--- src/rtl/imem_load_run_ctrl_pkg.sv ---
// Shared definitions for the instruction-memory boot/run sequencer:
// default widths, counter-width derivation and the state encoding.
package imem_load_run_ctrl_pkg;

    localparam int DSIZE_DEF     = 32;
    localparam int ISIZE_DEF     = 32;
    localparam int MEM_DEPTH_DEF = 256;

    // Load-count width must hold MEM_DEPTH itself, hence the extra bit.
    function automatic int cw_for_depth(input int depth);
        return $clog2(depth) + 1;
    endfunction

    localparam int CW_DEF = cw_for_depth(MEM_DEPTH_DEF);

    typedef enum logic [2:0] {
        ST_IDLE = 3'd0,
        ST_LOAD = 3'd1,
        ST_ARM  = 3'd2,
        ST_RUN  = 3'd3,
        ST_DONE = 3'd4
    } ctrl_state_e;

endpackage

--- src/rtl/ctrl_sat_counter.sv ---
// Up-counter with synchronous clear, count enable and saturation at all-ones.
module ctrl_sat_counter #(
    parameter int WIDTH = 8
) (
    input  logic             clk,
    input  logic             rst,
    input  logic             clr,
    input  logic             en,
    output logic [WIDTH-1:0] count
);

    always_ff @(posedge clk or negedge rst) begin
        if (!rst) begin
            count <= '0;
        end else if (clr) begin
            count <= '0;
        end else if (en && (count != {WIDTH{1'b1}})) begin
            count <= count + WIDTH'(1);
        end
    end

endmodule

--- src/rtl/imem_load_run_ctrl.sv ---
// Streams a program into instruction memory with the pipeline held in reset,
// then releases the pipeline for a cycle budget or until a halt request.
module imem_load_run_ctrl
    import imem_load_run_ctrl_pkg::*;
#(
    parameter int DSIZE     = DSIZE_DEF,
    parameter int ISIZE     = ISIZE_DEF,
    parameter int MEM_DEPTH = MEM_DEPTH_DEF,
    parameter int CW        = CW_DEF
) (
    input  logic             clk,
    input  logic             rst,
    input  logic             load_start,
    input  logic [CW-1:0]    ld_count,
    input  logic [15:0]      run_cycles,
    input  logic             ld_valid,
    input  logic [DSIZE-1:0] ld_data,
    output logic             ld_ready,
    input  logic             halt_req,
    output logic             imem_wen,
    output logic [ISIZE-1:0] imem_addr,
    output logic [DSIZE-1:0] imem_wdata,
    output logic             pipe_hold,
    output logic             busy,
    output logic             done,
    output logic [31:0]      cycle_cnt,
    output logic [2:0]       ctrl_state
);

    ctrl_state_e   state_reg;
    ctrl_state_e   state_next;
    logic [CW-1:0] count_reg;
    logic [15:0]   run_reg;
    logic [CW-1:0] ptr;
    logic [CW-1:0] ld_count_clamped;

    logic start_ok;
    logic xfer;
    logic last_word;
    logic budget_hit;
    logic ptr_clr;

    assign start_ok  = load_start && ((state_reg == ST_IDLE) || (state_reg == ST_DONE));
    assign xfer      = (state_reg == ST_LOAD) && ld_ready && ld_valid && !halt_req;
    assign last_word = (ptr == count_reg - CW'(1));
    assign ptr_clr   = start_ok || ((state_reg == ST_LOAD) && halt_req);

    // Compare against budget-1 so DONE lands on the edge where cycle_cnt reaches the budget.
    assign budget_hit = (run_reg != 16'd0) && (cycle_cnt == ({16'd0, run_reg} - 32'd1));

    assign ld_count_clamped = (ld_count > CW'(MEM_DEPTH)) ? CW'(MEM_DEPTH) : ld_count;

    assign ctrl_state = state_reg;

    always_comb begin
        state_next = state_reg;
        case (state_reg)
            ST_IDLE, ST_DONE: begin
                if (start_ok) begin
                    state_next = (ld_count != '0) ? ST_LOAD : ST_ARM;
                end
            end
            ST_LOAD: begin
                if (halt_req) begin
                    state_next = ST_IDLE;
                end else if (xfer && last_word) begin
                    state_next = ST_ARM;
                end
            end
            ST_ARM: state_next = ST_RUN;
            ST_RUN: begin
                if (halt_req || budget_hit) begin
                    state_next = ST_DONE;
                end
            end
            default: state_next = ST_IDLE;
        endcase
    end

    always_ff @(posedge clk or negedge rst) begin
        if (!rst) begin
            state_reg  <= ST_IDLE;
            ld_ready   <= 1'b0;
            imem_wen   <= 1'b0;
            imem_addr  <= '0;
            imem_wdata <= '0;
            pipe_hold  <= 1'b1;
            busy       <= 1'b0;
            done       <= 1'b0;
            count_reg  <= '0;
            run_reg    <= '0;
        end else begin
            state_reg <= state_next;
            ld_ready  <= (state_next == ST_LOAD);
            pipe_hold <= (state_next != ST_RUN);
            busy      <= (state_next == ST_LOAD) || (state_next == ST_ARM) || (state_next == ST_RUN);
            done      <= (state_next == ST_DONE);
            // Write port lags the accepted word by one cycle; the last one lands in ARM.
            imem_wen  <= xfer;
            if (xfer) begin
                imem_addr  <= ISIZE'(ptr);
                imem_wdata <= ld_data;
            end
            if (start_ok) begin
                count_reg <= ld_count_clamped;
                run_reg   <= run_cycles;
            end
        end
    end

    ctrl_sat_counter #(.WIDTH(CW)) u_ptr (
        .clk   (clk),
        .rst   (rst),
        .clr   (ptr_clr),
        .en    (xfer),
        .count (ptr)
    );

    ctrl_sat_counter #(.WIDTH(32)) u_cycle (
        .clk   (clk),
        .rst   (rst),
        .clr   (start_ok),
        .en    (state_reg == ST_RUN),
        .count (cycle_cnt)
    );

endmodule

--- config.mk ---
export PLATFORM = asap7
export DESIGN_NAME = imem_load_run_ctrl
export DESIGN_NICKNAME = d
export VERILOG_FILES = /design/src/rtl/imem_load_run_ctrl_pkg.sv /design/src/rtl/ctrl_sat_counter.sv /design/src/rtl/imem_load_run_ctrl.sv
export SDC_FILE = /design/constraint.sdc
export NUM_CORES = 1
export LEC_CHECK = 0
export ABC_AREA = 1
export BUFFER_PORTS_ARGS = -buffer_cell BUFx4_ASAP7_75t_R
export CAP_MARGIN = 20
export CELL_PAD_IN_SITES_DETAIL_PLACEMENT = 0
export CELL_PAD_IN_SITES_GLOBAL_PLACEMENT = 2
export CORE_ASPECT_RATIO = 0.6
export CORE_MARGIN = 0.75
export CORE_UTILIZATION = 37
export CORNER = WC
export DETAILED_ROUTE_END_ITERATION = 10
export HOLD_SLACK_MARGIN = 10.0
export PLACE_DENSITY_LB_ADDON = 0.05
export SYNTH_ARGS = -nofsm -noshare
export SYNTH_HDL_FRONTEND = slang
export SYNTH_SLANG_ARGS = --single-unit
--- constraint.sdc ---
# times in ps, capacitances in fF
create_clock -name clk -period 560 [get_ports clk]
set_input_delay 28 -clock clk [delete_from_list [all_inputs] [get_ports clk]]
set_output_delay 28 -clock clk [all_outputs]
set_load 2 [all_outputs]
# Yosys cells after proc, flatten, opt, wreduce, memory -nomap -nowiden
# Index checks and enable logic that the tools add are counted.
# W data, S select, Z words.
classes:
  addsub: 4
  multipliers: 0
  div_mod_pow: 0
  n_lt_le_gt_ge: 1
  n_eq_ne: 13
  shift: 0
  mux: 11
  bitwise_logic: 0
  reduce_logical: 21
ops:
  columns: ["operator", "count"]
  rows:
  - ["$mux W32", 2]
  - ["$add A32 B1 Y32 const B", 1]
  - ["$eq A32 B32 Y1", 1]
  - ["$ne A32 B32 Y1 const B", 1]
  - ["$mux W9", 3]
  - ["$sub A16 B1 Y17 const B", 1]
  - ["$reduce_bool A16 Y1", 1]
  - ["$eq A3 B2 Y1 const B", 4]
  - ["$mux W3", 4]
  - ["$pmux W3 S4", 1]
  - ["$add A9 B1 Y9 const B", 1]
  - ["$eq A9 B9 Y1", 1]
  - ["$gt A9 B9 Y1 const B", 1]
  - ["$logic_and A1 B1 Y1", 9]
  - ["$ne A9 B9 Y1 const B", 1]
  - ["$reduce_bool A9 Y1", 1]
  - ["$sub A9 B1 Y9 const B", 1]
  - ["$eq A3 B1 Y1 const B", 2]
  - ["$eq A3 B3 Y1 const B", 2]
  - ["$logic_or A1 B1 Y1", 5]
  - ["$reduce_bool A2 Y1", 2]
  - ["$logic_not A3 Y1", 1]
  - ["$ne A3 B2 Y1 const B", 1]
  - ["$mux W2", 1]
  - ["other kinds (2)", 2]
word_totals:
  regBits: 115
  latchBits: 0
  mem_bits_rw: 0
  mem_bits_ro: 0
  inputBits: 62
  out_inout_bits: 104
  word_cells: 62
  mem_count: 0

# Logic depth before layout (Yosys ltp)
# Gate-level depths: netlist of run 1.
logic_depth:
  depth_word: 11
  depth_mapped: 13

# Modules after synthesis
# A second synthesis of run 1 with hierarchy kept.
hier_totals:
  cells_unflattened: 910
  hier_area_um2: 117.194
modules_own_cells:
  columns: ["module", "n_inst", "cells_per_inst", "area_per_inst_um2", "seq_area_each_um2"]
  rows:
  - ["imem_load_run_ctrl", 1, 507, 66.412, 27.673]
  - ["ctrl_sat_counter at u_cycle", 1, 333, 41.145, 12.131]
  - ["ctrl_sat_counter at u_ptr", 1, 70, 9.637, 3.412]

# Worst setup path after synthesis of run 1
# OpenSTA, ideal clock, no wires.
synth_timing:
  path_kind: "register to register"
  from: "reg u_cycle.count[3]"
  to: "reg u_cycle.count[9]"
  t_arrival_ps: 495.4
  required_time_ps: 525.8
  path_slack_ps: 30.4
  path_stages_with_launch: 12
  period_less_slack_ps: 529.6
  cell_sequence: "DFFASRHQNx1 > INVx4 > AND3x1 > AND3x2 > NAND3x2 > INVx3 > NAND2x2 > NOR2x2 > AOI21x1 > NOR2x2 > BUFx6f > AO21x2"
synth_via:
  elab_chain_cells: 3
synth_lines:
  columns: ["element", "line_no", "rtl"]
  rows:
  - ["start: declaration", "ctrl_sat_counter.sv:9", "output logic [WIDTH-1:0] count"]
  - ["start signal: assignment", "ctrl_sat_counter.sv:18", "count <= count + WIDTH'(1);"]
  - ["$add A32 B1 Y32 / $ne A32 B32 Y1 (equally long branches)", "ctrl_sat_counter.sv:18, ctrl_sat_counter.sv:17", null]
  - ["$mux W32 / $logic_and A1 B1 Y1 (equally long branches)", "ctrl_sat_counter.sv:17", "end else if (en && (count != {WIDTH{1'b1}})) begin"]
  - ["$mux W32 / $reduce_bool A2 Y1 (equally long branches)", null, null]
# Parallel ways exist; a longest one is shown, timed or not. The select of a mux whose other input is x is not followed.
# A chain may end at the register's enable or synchronous reset.

# Final worst setup path of run 1
layout_timing:
  from: "reg u_cycle.count[2]"
  to: "reg u_cycle.count[15]"
# Same word-level chain as after synthesis.

==> results of run 1 <==
-- kinds of logic (layout without fill, tap and decap cells) --
kind of cell              Yosys count  in the layout  share of synthesized area [%]
xor gates and xnor gates           39             39                          5.812
and+or+nand+nor                   313            313                          28.26
buffers and inverters             180            533                          9.321
AOI/OAI and AO/OA                 169            169                          16.37
DFF                               114            114                          40.16
other                               2            137                        0.08129
-- cell type report --
class,instances,area (um2),area share [%]
clock buffer,27,6.998,4.618
clock inverter,5,0.4082,0.2694
inverter,128,5.919,3.906
multi-input combinational,521,54.34,35.86
sequential,114,43.22,28.52
tap,96,2.799,1.847
tie,137,5.992,3.955
timing repair buffer,373,31.86,21.02
-- synth_stat cells --
cell type,number,area share [%]
AO21x2_ASAP7_75t_R,3,0.28
AND2x2_ASAP7_75t_R,16,1.3
AOI221x1_ASAP7_75t_R,1,0.19
AOI22x1_ASAP7_75t_R,1,0.14
NAND3x1_ASAP7_75t_R,15,2.2
AND3x2_ASAP7_75t_R,2,0.19
AND3x1_ASAP7_75t_R,31,2.5
TIELOx1_ASAP7_75t_R,1,0.041
AND4x1_ASAP7_75t_R,2,0.19
BUFx6f_ASAP7_75t_R,1,0.14
NOR2x1_ASAP7_75t_R,132,11
OAI21x1_ASAP7_75t_R,42,4.6
INVx2_ASAP7_75t_R,8,0.43
AO32x1_ASAP7_75t_R,1,0.11
BUFx3_ASAP7_75t_R,5,0.41
NAND3x2_ASAP7_75t_R,1,0.27
NAND2x1_ASAP7_75t_R,75,6.1
DFFASRHQNx1_ASAP7_75t_R,114,40
OAI22x1_ASAP7_75t_R,1,0.14
AO22x1_ASAP7_75t_R,8,0.98
TIEHIx1_ASAP7_75t_R,1,0.041
NOR2x2_ASAP7_75t_R,2,0.27
NOR3x1_ASAP7_75t_R,12,1.8
AOI211x1_ASAP7_75t_R,1,0.16
INVx3_ASAP7_75t_R,5,0.34
AO21x1_ASAP7_75t_R,78,6.3
XNOR2x2_ASAP7_75t_R,5,0.75
BUFx12f_ASAP7_75t_R,1,0.24
NAND2x2_ASAP7_75t_R,8,1.1
INVx4_ASAP7_75t_R,1,0.081
OA21x2_ASAP7_75t_R,7,0.66
AOI21x1_ASAP7_75t_R,26,2.8
AND5x1_ASAP7_75t_R,3,0.33
XOR2x2_ASAP7_75t_R,34,5.1
INVx1_ASAP7_75t_R,114,4.6
AND2x4_ASAP7_75t_R,1,0.14
OR3x1_ASAP7_75t_R,8,0.65
OR4x1_ASAP7_75t_R,5,0.47
BUFx2_ASAP7_75t_R,45,3.0
-- how the worst max path moves through the flow --
stage,from,end,slack (ps),depth (start not counted)
3_5_place_dp,u_cycle.count[7]$_DFFE_PN0P_,u_cycle.count[4]$_DFFE_PN0P_,36,11
6_report,u_cycle.count[2]$_DFFE_PN0P_,u_cycle.count[15]$_DFFE_PN0P_,21,12
4_1_cts,run_reg[0]$_DFFE_PN0P_,done$_DFF_PN0_,17,13
3_3_place_gp,u_cycle.count[19]$_DFFE_PN0P_,u_cycle.count[4]$_DFFE_PN0P_,35,10
5_1_grt,u_cycle.count[7]$_DFFE_PN0P_,u_cycle.count[6]$_DFFE_PN0P_,3,11
2_1_floorplan,u_cycle.count[3]$_DFFE_PN0P_,u_cycle.count[9]$_DFFE_PN0P_,30,11
-- metal layers --
| metal | share of wire [%] | track usage (%) | vias to the layer above |
|---|---|---|---|
| M7 | 0 | 0 | - |
| M6 | 0 | 0 | 0 |
| M5 | 3.8 | 2.742 | 0 |
| M4 | 7.6 | 3.586 | 137 |
| M3 | 41 | 15.29 | 411 |
| M2 | 48 | 24.42 | 4739 |
| M1 | - | - | 3368 |
-- through the flow --
step	power [W]	worst slack, ps	util [%]	instance area [um2]
CTS	0.0008929	17.36	53.14	151.4
global placement	0.0005421	35.18	45.93	130.8
detailed placement	0.0005412	35.54	45.93	130.8
floorplan	0.0004467	30.43	-	113.5
global route	0.0009239	3.252	53.20	151.5
finish	0.0008884	20.91	53.20	151.5
-- power groups by stage --
| stage | clock (W) | sequential (W) | combinational, W |
|---|---|---|---|
| floorplan | 0 | 0.000237 | 0.000210 |
| global placement | 0 | 0.000239 | 0.000303 |
| detailed placement | 0 | 0.000239 | 0.000303 |
| CTS | 0.000307 | 0.000237 | 0.000349 |
| global route | 0.000315 | 0.000241 | 0.000368 |
| finish | 0.000303 | 0.000237 | 0.000348 |
-- critical path: cells and delay by family (launching register included) --
kind            cells  cell delay, ps
buf+inv             4             137
simple gates        6             185
compound gates      2              66
flops               1             106
-- repair_timing --
action / CTS / global route
endpoints found under the hold margin: 117 / 0
endpoints found under the setup margin: 0 / 1
setup buffers: 0 / 1
hold buffers: 179 / 0
==> impl_metrics.yaml, run 1 <==
floorplan:
  initial_utilization_pct: 37.78
  die_area_um2: 345.9
  dieHeight_um: 14.71
  fp.coreArea_um2: 284.8
  dieWidth_um: 23.52
  floorplan.io_pins: 166
  rows: 48
pwr:
  leakagePower_nw: 1743
  netSwitchingFraction_pct: 32.23
  power.share.clock_pct: 34.1
  cellInternalPower_w: 0.0006003
  power_density_nw_per_um2: 5863
  seqPwrFrac_pct: 26.7
  ir_drop_mv: 2.972
  switching_power_w: 0.0002863
  p_comb_share_pct: 39.2
timing:
  hold_fails_final_rpt: 0
  setup_repair_after_global_routing_missed_its_margin: "false"
  period_minus_slack_ps: 539.1
  timing_max_transition_violations_final: 0
  finalSetupViolations: 0
  post-route-period-util_pct: 96.27
  max_freq_mhz: 1855
  totalNegativeSetupSlack_ps: 0
  holdWs_ps: 17.17
  clock_skew_ps: 10.58
  worst_slew_pin_slew_ps: 243.9
  slew-limit-headroom_pct: 23.78
setup_path:
  setup.reg_to_reg.worst_slack_ps: 21
  worst_path_max_stage_delay_ps: 106
  timing.critical_path.cells: "INVx3 -> AND3x1 -> AND3x2 -> NAND3x2 -> INVx3 -> NAND2x2 -> NOR2x2 -> AOI21x1 -> BUFx3 -> INVx1 -> OA21x2 -> AND2x2"
  path_class: "reg -> reg"
  cpMostUsedCell: "INVx3_ASAP7_75t_R"
  crit-reg2reg-launch: "u_cycle.count[2]$_DFFE_PN0P_"
  setup.worst_path.start_class: "flop"
  timing.rr.end: "u_cycle.count[15]$_DFFE_PN0P_"
  critical_path.endpoint_type: "flop"
  critical_path.max_fanout: 17
  data_arrival_time_of_the_worst_path_ps: 616
  crit_slowest_cell: "DFFASRHQNx1_ASAP7_75t_R"
  worst-r2r-cell-count: 12
  cp_data_required_time_ps: 637
grt:
  track_usage_pct: 9.311
  grt_max_degree: 55
  global_route.overflow_total: 0
  first_global_vias: 7973
  first_pass_grt_wire_length_um: 4003
finish:
  finish.cell_count_without_fillers: 1401
  layout.cells.most_common_list: "222 x BUFx2_ASAP7_75t_R, 141 x BUFx4_ASAP7_75t_R, 132 x NOR2x1_ASAP7_75t_R"
  n_fill_cell: 1649
  insertedDiodeCount: 0
  layout.nets: 1354
  final_layout_size_suffix_gt1_share_pct: 38.31
  layout.cells.most_common: "BUFx2_ASAP7_75t_R"
  areaGrowthSynthToFinish_pct: 40.81
route:
  vias_per_cell: 6.178
  remaining_drc_errors: 0
  drt-pass1-iter-count: 4
  dr_total_vias: 8655
  route.m3.wl_um: 1037
  drt.antenna.violating_nets: 0
  drt-initial-drc-count: 117
  finalWirelength_um: 2553
  detail_route.wl_per_cell_um: 1.822
  route.layer.m2.wl_um: 1222
  m4WireLength_um: 195
status:
  status: "finished, final reports clean"
cts:
  cts.path.max_buffers: 2
  cts.root.buffer_cell: "BUFx8_ASAP7_75t_R"
  clk-insertion-delay-late_ps: 115
  tritoncts.num_buffers: 17
  clk_pin_slew_worst_paths_ps: 18
  cts.sink_count: 114
  cts_max_level: 4
  cts_tree: "built"
synthesis:
  synth.yosys.seq_area_share_pct: 40.16
  synth.yosys.warnings: 1
  syn_inst: 817
  synth.cell_area_um2: 107.6
  syn-mean-instance-area_um2: 0.1317
  distinct_cell_type_count_of_the_synthesized_netlist: 39
  synth.ff_latch_count: 114
flow_run:
  drv.max_cap_violation_count: 0
min_path:
  hold_path_class: "in -> async"
placed_design:
  detailed_place_hpwl_um: 1912
  io_buffers: 142
  finalWeightedCongestion: 0.5517
  placed_cells_incl_taps: 1189
No activity file was read; power rests on OpenSTA's default activity.
==> run 2: changes to the inputs <==
- ABC_AREA: 1 -> default
- CORE_UTILIZATION: 37 -> 36
- CTS_CLUSTER_DIAMETER: default -> 20
==> run 2 against run 1 <==
First-iteration DRC count up 62%. Combinational power is 18% lower. Flip-flop and latch count unchanged. Critical path depth is 5 lower. Global-route usage is 0.090 points lower. Register-to-register slack lost 14 ps. Power is 16% lower. Clock power decreased by 26%. Core utilization decreased by 2.1 points. Count of clock-buffer cells in the layout shrank 2. Synthesized cell count fell by 16%. Largest cell class is now sequential cells.
==> impl_metrics.yaml, run 2 <==
synthesis:
  synth.cell_area_um2: 94.80
  synth.most_common_cell: "DFFASRHQNx1_ASAP7_75t_R"
  syn-mean-instance-area_um2: 0.1374
  yosys.area_share.xor_xnor_pct: 6.260
  syn_inst: 690
  synth-adder-area-share_pct: 0
  synth.yosys.warnings: 1
  yosysTopAreaCellShare_pct: 45.59
  main_combinational_cell_family_by_area_after_synthesis: "simple AND/OR/NAND/NOR gates"
  ys_async_sr_fraction_pct: 100.0
  synth.ff_latch_count: 114
  yosys.area.top_type: "DFFASRHQNx1_ASAP7_75t_R"
  yosys.area_share.simple_pct: 27.19
  synth_commonest_cells: "114 x DFFASRHQNx1_ASAP7_75t_R, 103 x INVx1_ASAP7_75t_R, 64 x AO21x1_ASAP7_75t_R"
  fraction_of_the_mapped_netlist_area_in_compound_gates_pct: 11.55
  synth-main-ff-cell: "DFFASRHQNx1_ASAP7_75t_R"
  distinct_cell_type_count_of_the_synthesized_netlist: 37
  yosys-top-cells-area: "DFFASRHQNx1_ASAP7_75t_R 46%, AO21x1_ASAP7_75t_R 5.9%, AND2x2_ASAP7_75t_R 4.9%"
  synth.yosys.seq_area_share_pct: 45.59
cts:
  cts.sink_count: 114
  cts.root.buffer_cell: "BUFx4_ASAP7_75t_R"
  cts_max_level: 4
  clk-insertion-delay-late_ps: 125
  cts.path.max_buffers: 2
  tritoncts.num_buffers: 17
  clk_pin_slew_worst_paths_ps: 22
  cts_tree: "built"
timing:
  timing_max_transition_violations_final: 0
  setup_repair_after_global_routing_missed_its_margin: "false"
  period_minus_slack_ps: 553.1
  totalNegativeSetupSlack_ps: 0
  slew-limit-headroom_pct: 34.30
  clock_skew_ps: 8.096
  post-route-period-util_pct: 98.77
  max_freq_mhz: 1808
  worst_slew_pin_slew_ps: 210.2
  finalSetupViolations: 0
  hold_fails_final_rpt: 0
finish:
  areaGrowthSynthToFinish_pct: 39.96
  n_fill_cell: 1406
  finish.cell_count_without_fillers: 1219
  finalCoreUtilization_pct: 51.12
  register_area_um2: 43.22
  insertedDiodeCount: 0
  layout.nets: 1177
  layout.cells.most_common: "BUFx2_ASAP7_75t_R"
  multiInputGateArea_um2: 42.69
  final_layout_size_suffix_gt1_share_pct: 44.37
  layout.cells.most_common_list: "177 x BUFx2_ASAP7_75t_R, 142 x BUFx4_ASAP7_75t_R, 114 x DFFASRHQNx1_ASAP7_75t_R, 114 x TIEHIx1_ASAP7_75t_R, 102 x INVx1_ASAP7_75t_R"
floorplan:
  dieWidth_um: 22.45
  fp.coreArea_um2: 259.6
  rows: 46
  initial_utilization_pct: 36.52
  floorplan.io_pins: 166
  dieHeight_um: 14.07
  die_area_um2: 315.8
setup_path:
  crit_slowest_cell: "DFFASRHQNx1_ASAP7_75t_R"
  setup.reg_to_reg.worst_slack_ps: 7
  cp_data_required_time_ps: 652
  critical_path.endpoint_type: "flop"
  setup.worst_path.start_class: "flop"
  data_arrival_time_of_the_worst_path_ps: 645
  critical_path.max_fanout: 7
  path_class: "reg -> reg"
  worst_path_max_stage_delay_ps: 92
  timing.critical_path.cells: "OR4x2 -> OR5x1 -> AO211x2 -> OR5x2 -> OR3x1 -> NAND2x1 -> OA211x2"
route:
  drt-initial-drc-count: 190
  drt.antenna.violating_nets: 0
  finalWirelength_um: 2353
  dr_total_vias: 7808
  vias_per_cell: 6.405
  drt-pass1-iter-count: 4
  detail_route.wl_per_cell_um: 1.930
  remaining_drc_errors: 0
grt:
  grt_max_degree: 52
  track_usage_pct: 9.221
  global_route.overflow_total: 0
  first_global_vias: 7337
  first_pass_grt_wire_length_um: 3684
placed_design:
  finalWeightedCongestion: 0.5585
  detailed_place_hpwl_um: 1734
  io_buffers: 142
  placed_cells_incl_taps: 1050
min_path:
  hold_path_class: "in -> reg"
flow_run:
  drv.max_cap_violation_count: 0
status:
  status: "finished, final reports clean"
pwr:
  power_density_nw_per_um2: 5632
  ir_drop_mv: 2.656
  leakagePower_nw: 1561
## run 2: cell count changes after synthesis, moves of 21 or more
cell,before,now
XNOR2x2_ASAP7_75t_R,5,26
XOR2x2_ASAP7_75t_R,34,11
OAI21x1_ASAP7_75t_R,42,13
NAND2x1_ASAP7_75t_R,75,44
NOR2x1_ASAP7_75t_R,132,21
AND2x2_ASAP7_75t_R,16,53
AOI21x1_ASAP7_75t_R,26,3
## run 2: per-stage QoR
stage / total power, W / hold WS (ps) / worst slack [ps] / area, um2
2_1_floorplan: 0.0004110 / -14.84 / -43.07 / 100.7
3_3_place_gp: 0.0005044 / 62.00 / 13.64 / 117.2
5_1_grt: 0.0007743 / 11.14 / 0.4803 / 132.7
3_5_place_dp: 0.0005055 / 63.08 / 5.923 / 117.2
4_1_cts: 0.0007484 / 12.52 / 0.01371 / 132.3
6_report: 0.0007472 / 17.02 / 6.909 / 132.7
## run 2: cell families (layout without fill, tap and decap cells)
group                  count (synthesis)  count (layout)
AND/OR/NAND/NOR                      270             270
buffers and inverters                158             460
flip-flops                           114             114
AO/OA/AOI/OAI                        109             109
XOR/XNOR                              37              37
other                                  2             137
## run 2: worst paths after layout
path,start,endpoint,depth (start not counted)
setup / recovery,u_cycle.count[8]$_DFFE_PN0P_,u_cycle.count[23]$_DFFE_PN0P_,7
hold / removal,ld_count[0],count_reg[0]$_DFFE_PN0P_,5
setup reg to reg,u_cycle.count[8]$_DFFE_PN0P_,u_cycle.count[23]$_DFFE_PN0P_,7
hold reg to reg,imem_wdata[12]$_DFFE_PN0P_,imem_wdata[12]$_DFFE_PN0P_,2
max in group asynchronous,rst,pipe_hold$_DFF_PN1_,5
min in group asynchronous,rst,run_reg[13]$_DFFE_PN0P_,5
## run 2: what timing repair did
| action | in CTS | in global routing |
|---|---|---|
| setup buffers | 0 | 5 |
| hold buffers | 133 | 0 |
| endpoints found under the hold margin | 112 | 0 |
| endpoints found under the setup margin | 0 | 2 |
## run 2: layout make-up
class                      instances  area share, %
sequential                       114          32.57
tie                              137          4.516
timing repair buffer             326          21.27
clock inverter                     6         0.3516
multi-input combinational        416          32.18
tap                               92          2.022
clock buffer                      25          3.681
inverter                         103          3.407
## run 2: metal layers
metal	track usage, %	vias up	share of wire (%)	routed length (um)
M6	0	0	0	0
M1	-	2959	-	-
M7	0	-	0	0
M2	23.87	4231	45	1066
M3	16.16	494	43	1004
M4	2.861	124	8.2	194
M5	2.563	0	3.7	87
## run 2: worst max-delay path, delay by kind of cell (launching register included)
kind,cells,cell delay [ps]
and+or+nand+nor,5,330
AOI/OAI and AO/OA,2,97
DFF,1,92
## run 2: report_power, final
| group | switching [W] | internal, W |
|---|---|---|
| Sequential | 0.0000233 | 0.000211 |
| Combinational | 0.000128 | 0.000158 |
| Clock | 0.0000815 | 0.000144 |
==> run 3: changes to the inputs <==
- SYNTH_HIERARCHICAL: default -> 1
- SYNTH_MINIMUM_KEEP_SIZE: default -> 0
==> run 3 against run 2 <==
First-iteration DRC count fell by 27%. Synthesized cell count increased by 3.6%. Die area grew 2.7%. Clock power fell by 5%. Fmax is 1.2% higher. Register-to-register slack improved by 7 ps. Clock skew is 0.42 ps higher. Cell count increased by 4.9%. Critical path depth up 2. Global-route usage up 0.89 points. Combinational power is 10% higher. Critical path type unchanged.
==> impl_metrics.yaml, run 3 <==
grt:
  first_global_vias: 7839
  track_usage_pct: 10.11
  first_pass_grt_wire_length_um: 4137
  global_route.overflow_total: 0
  grt_max_degree: 69
floorplan:
  dieWidth_um: 22.76
  initial_utilization_pct: 36.24
  fp.coreArea_um2: 269.3
  rows: 47
  floorplan.io_pins: 166
  dieHeight_um: 14.25
  die_area_um2: 324.4
finish:
  layout.nets: 1236
  areaGrowthSynthToFinish_pct: 41.19
  finalCoreUtilization_pct: 51.17
  layout.cells.most_common: "BUFx2_ASAP7_75t_R"
  final_layout_size_suffix_gt1_share_pct: 44.81
  insertedDiodeCount: 0
  layout.cells.most_common_list: "217 x BUFx2_ASAP7_75t_R, 142 x BUFx4_ASAP7_75t_R, 115 x INVx1_ASAP7_75t_R"
setup_path:
  worst-r2r-cell-count: 9
  worstSetupStartpoint: "run_reg[3]$_DFFE_PN0P_"
  timing.rr.end: "done$_DFF_PN0_"
  setup.worst_path.start_class: "flop"
  cp_data_required_time_ps: 651
  critical_path.endpoint_type: "flop"
  critical_path.max_fanout: 5
  path_class: "reg -> reg"
  setup.reg_to_reg.worst_slack_ps: 14
  data_arrival_time_of_the_worst_path_ps: 638
  crit-reg2reg-launch: "run_reg[3]$_DFFE_PN0P_"
min_path:
  hold_path_end: "ld_ready$_DFF_PN0_"
  min_delay_path_depth: 5
  worstHoldStart: "halt_req"
  hold_path_class: "in -> reg"
synthesis:
  yosysTopAreaCellShare_pct: 44.28
  synth.ff_latch_count: 114
  synth-main-ff-cell: "DFFASRHQNx1_ASAP7_75t_R"
  synth_commonest_cells: "118 x INVx1_ASAP7_75t_R, 114 x DFFASRHQNx1_ASAP7_75t_R, 85 x AO21x1_ASAP7_75t_R"
  synth.yosys.seq_area_share_pct: 44.28
  synth.most_common_cell: "INVx1_ASAP7_75t_R"
  synth.yosys.warnings: 34
  synth.cell_area_um2: 97.60
  yosys.area.top_type: "DFFASRHQNx1_ASAP7_75t_R"
  ys_async_sr_fraction_pct: 100.0
  yosys-top-cells-area: "DFFASRHQNx1_ASAP7_75t_R 44%, AO21x1_ASAP7_75t_R 7.6%, INVx1_ASAP7_75t_R 5.3%"
  distinct_cell_type_count_of_the_synthesized_netlist: 38
  syn-mean-instance-area_um2: 0.1365
  syn_inst: 715
placed_design:
  finalWeightedCongestion: 0.5684
  detailed_place_hpwl_um: 1928
  detailedPlace.worstSlack_ps: 35.23
  io_buffers: 142
route:
  dr_total_vias: 8518
  drt.antenna.violating_nets: 0
  m4WireLength_um: 287
  drt-pass1-iter-count: 4
  route.m3.wl_um: 1124
  detail_route.wl_per_cell_um: 2.091
  remaining_drc_errors: 0
  drt-initial-drc-count: 139
  vias_per_cell: 6.660
  route.layer.m2.wl_um: 1191
  finalWirelength_um: 2674
cts:
  cts_max_level: 4
  cts.sink_count: 114
  clk-insertion-delay-late_ps: 124
  clk_pin_slew_worst_paths_ps: 20
  tritoncts.num_buffers: 17
  cts.root.buffer_cell: "BUFx4_ASAP7_75t_R"
  cts_tree: "built"
  cts.path.max_buffers: 2
timing:
  worst_slew_pin_slew_ps: 165.9
  max_freq_mhz: 1830
  hold_fails_final_rpt: 0
  setup_repair_after_global_routing_missed_its_margin: "false"
  clock_skew_ps: 8.518
  finalSetupViolations: 0
  slew-limit-headroom_pct: 48.16
  holdWs_ps: 19.25
  period_minus_slack_ps: 546.5
  final.setup.worst_slack_ps: 13.52
  timing_max_transition_violations_final: 0
  totalNegativeSetupSlack_ps: 0
  post-route-period-util_pct: 97.59
status:
  status: "finished, final reports clean"
pwr:
  ir_drop_mv: 2.678
  power_w: 0.0007462
  power_density_nw_per_um2: 5415
  leakagePower_nw: 1601
flow_run:
  drv.max_cap_violation_count: 0
==> run 3: cell types whose count changed after synthesis, sizes merged, moves of 10 or more <==
cell,previous run,this run
OR4,19,29
INV,103,118
AOI221,0,11
NAND2,44,10
AND3,50,22
AO21,64,88
NOR2,21,40
==> run 3: per-layer routing <==
metal / vias up / GRT usage (%)
M1: 3165 / -
M2: 4655 / 26.89
M3: 584 / 17.12
M4: 112 / 3.583
M5: 2 / 2.494
M6: 0 / 0
M7: - / 0
==> run 3: worst max-delay path by stage <==
stage,slack [ps],cells past startpoint,endpoint
after floorplan,1,10,u_ptr/count[5]$_DFFE_PN0P_
after global placement,45,7,pipe_hold$_DFF_PN1_
after detailed placement,35,8,pipe_hold$_DFF_PN1_
after CTS,19,9,done$_DFF_PN0_
after global routing,3,10,done$_DFF_PN0_
final,14,9,done$_DFF_PN0_
==> run 3: layout make-up <==
cell class / count / area, um2
Clock inverter: 3 / 0.2187
Multi-Input combinational cell: 425 / 44.82
Clock buffer: 27 / 4.768
Sequential cell: 114 / 43.22
Tap cell: 94 / 2.741
Fill cell: 1484 / 131.5
Inverter: 118 / 5.220
Tie cell: 137 / 5.992
Timing Repair Buffer: 361 / 30.82
==> run 3: cell families (layout without fill, tap and decap cells) <==
family	count (synthesis)	count (layout)	share of synthesized area [%]
flip-flops	114	114	44.28
AO/OA/AOI/OAI	164	164	18.55
other	4	137	0.1793
AND/OR/NAND/NOR	228	228	22.03
buffers and inverters	172	509	9.621
adder cells (fa/ha/maj)	3	3	0.4033
XOR/XNOR	30	30	4.930
==> run 3: critical path: stages, from the launching register on <==
cell and delay [ps]:
DFFASRHQNx1_ASAP7_75t_R 89, AND4x2_ASAP7_75t_R 73, AND3x1_ASAP7_75t_R 65, AND3x1_ASAP7_75t_R 46
XNOR2x2_ASAP7_75t_R 55, OR5x1_ASAP7_75t_R 65, BUFx2_ASAP7_75t_R 35, OA31x2_ASAP7_75t_R 36
OAI21x1_ASAP7_75t_R 17, BUFx2_ASAP7_75t_R 29
==> run 3: through the flow <==
step	area, um2	std cells
after global placement	120.0	1074
after floorplan	103.5	848
after global routing	137.8	1279
after CTS	137.8	1279
after detailed placement	120.0	1074
final	137.8	1279
==> run 3: power breakdown <==
part	internal (W)	switching, W	leakage [nW]
clock network	0.000136	0.0000771	98.2
registers	0.000199	0.0000169	237
logic	0.000182	0.000134	1270
total	0.000517	0.000228	1600
==> run 3: repair_timing <==
item	4_1_cts	5_1_grt
hold endpoints to repair	131	0
setup buffers	0	0
hold buffers	175	0
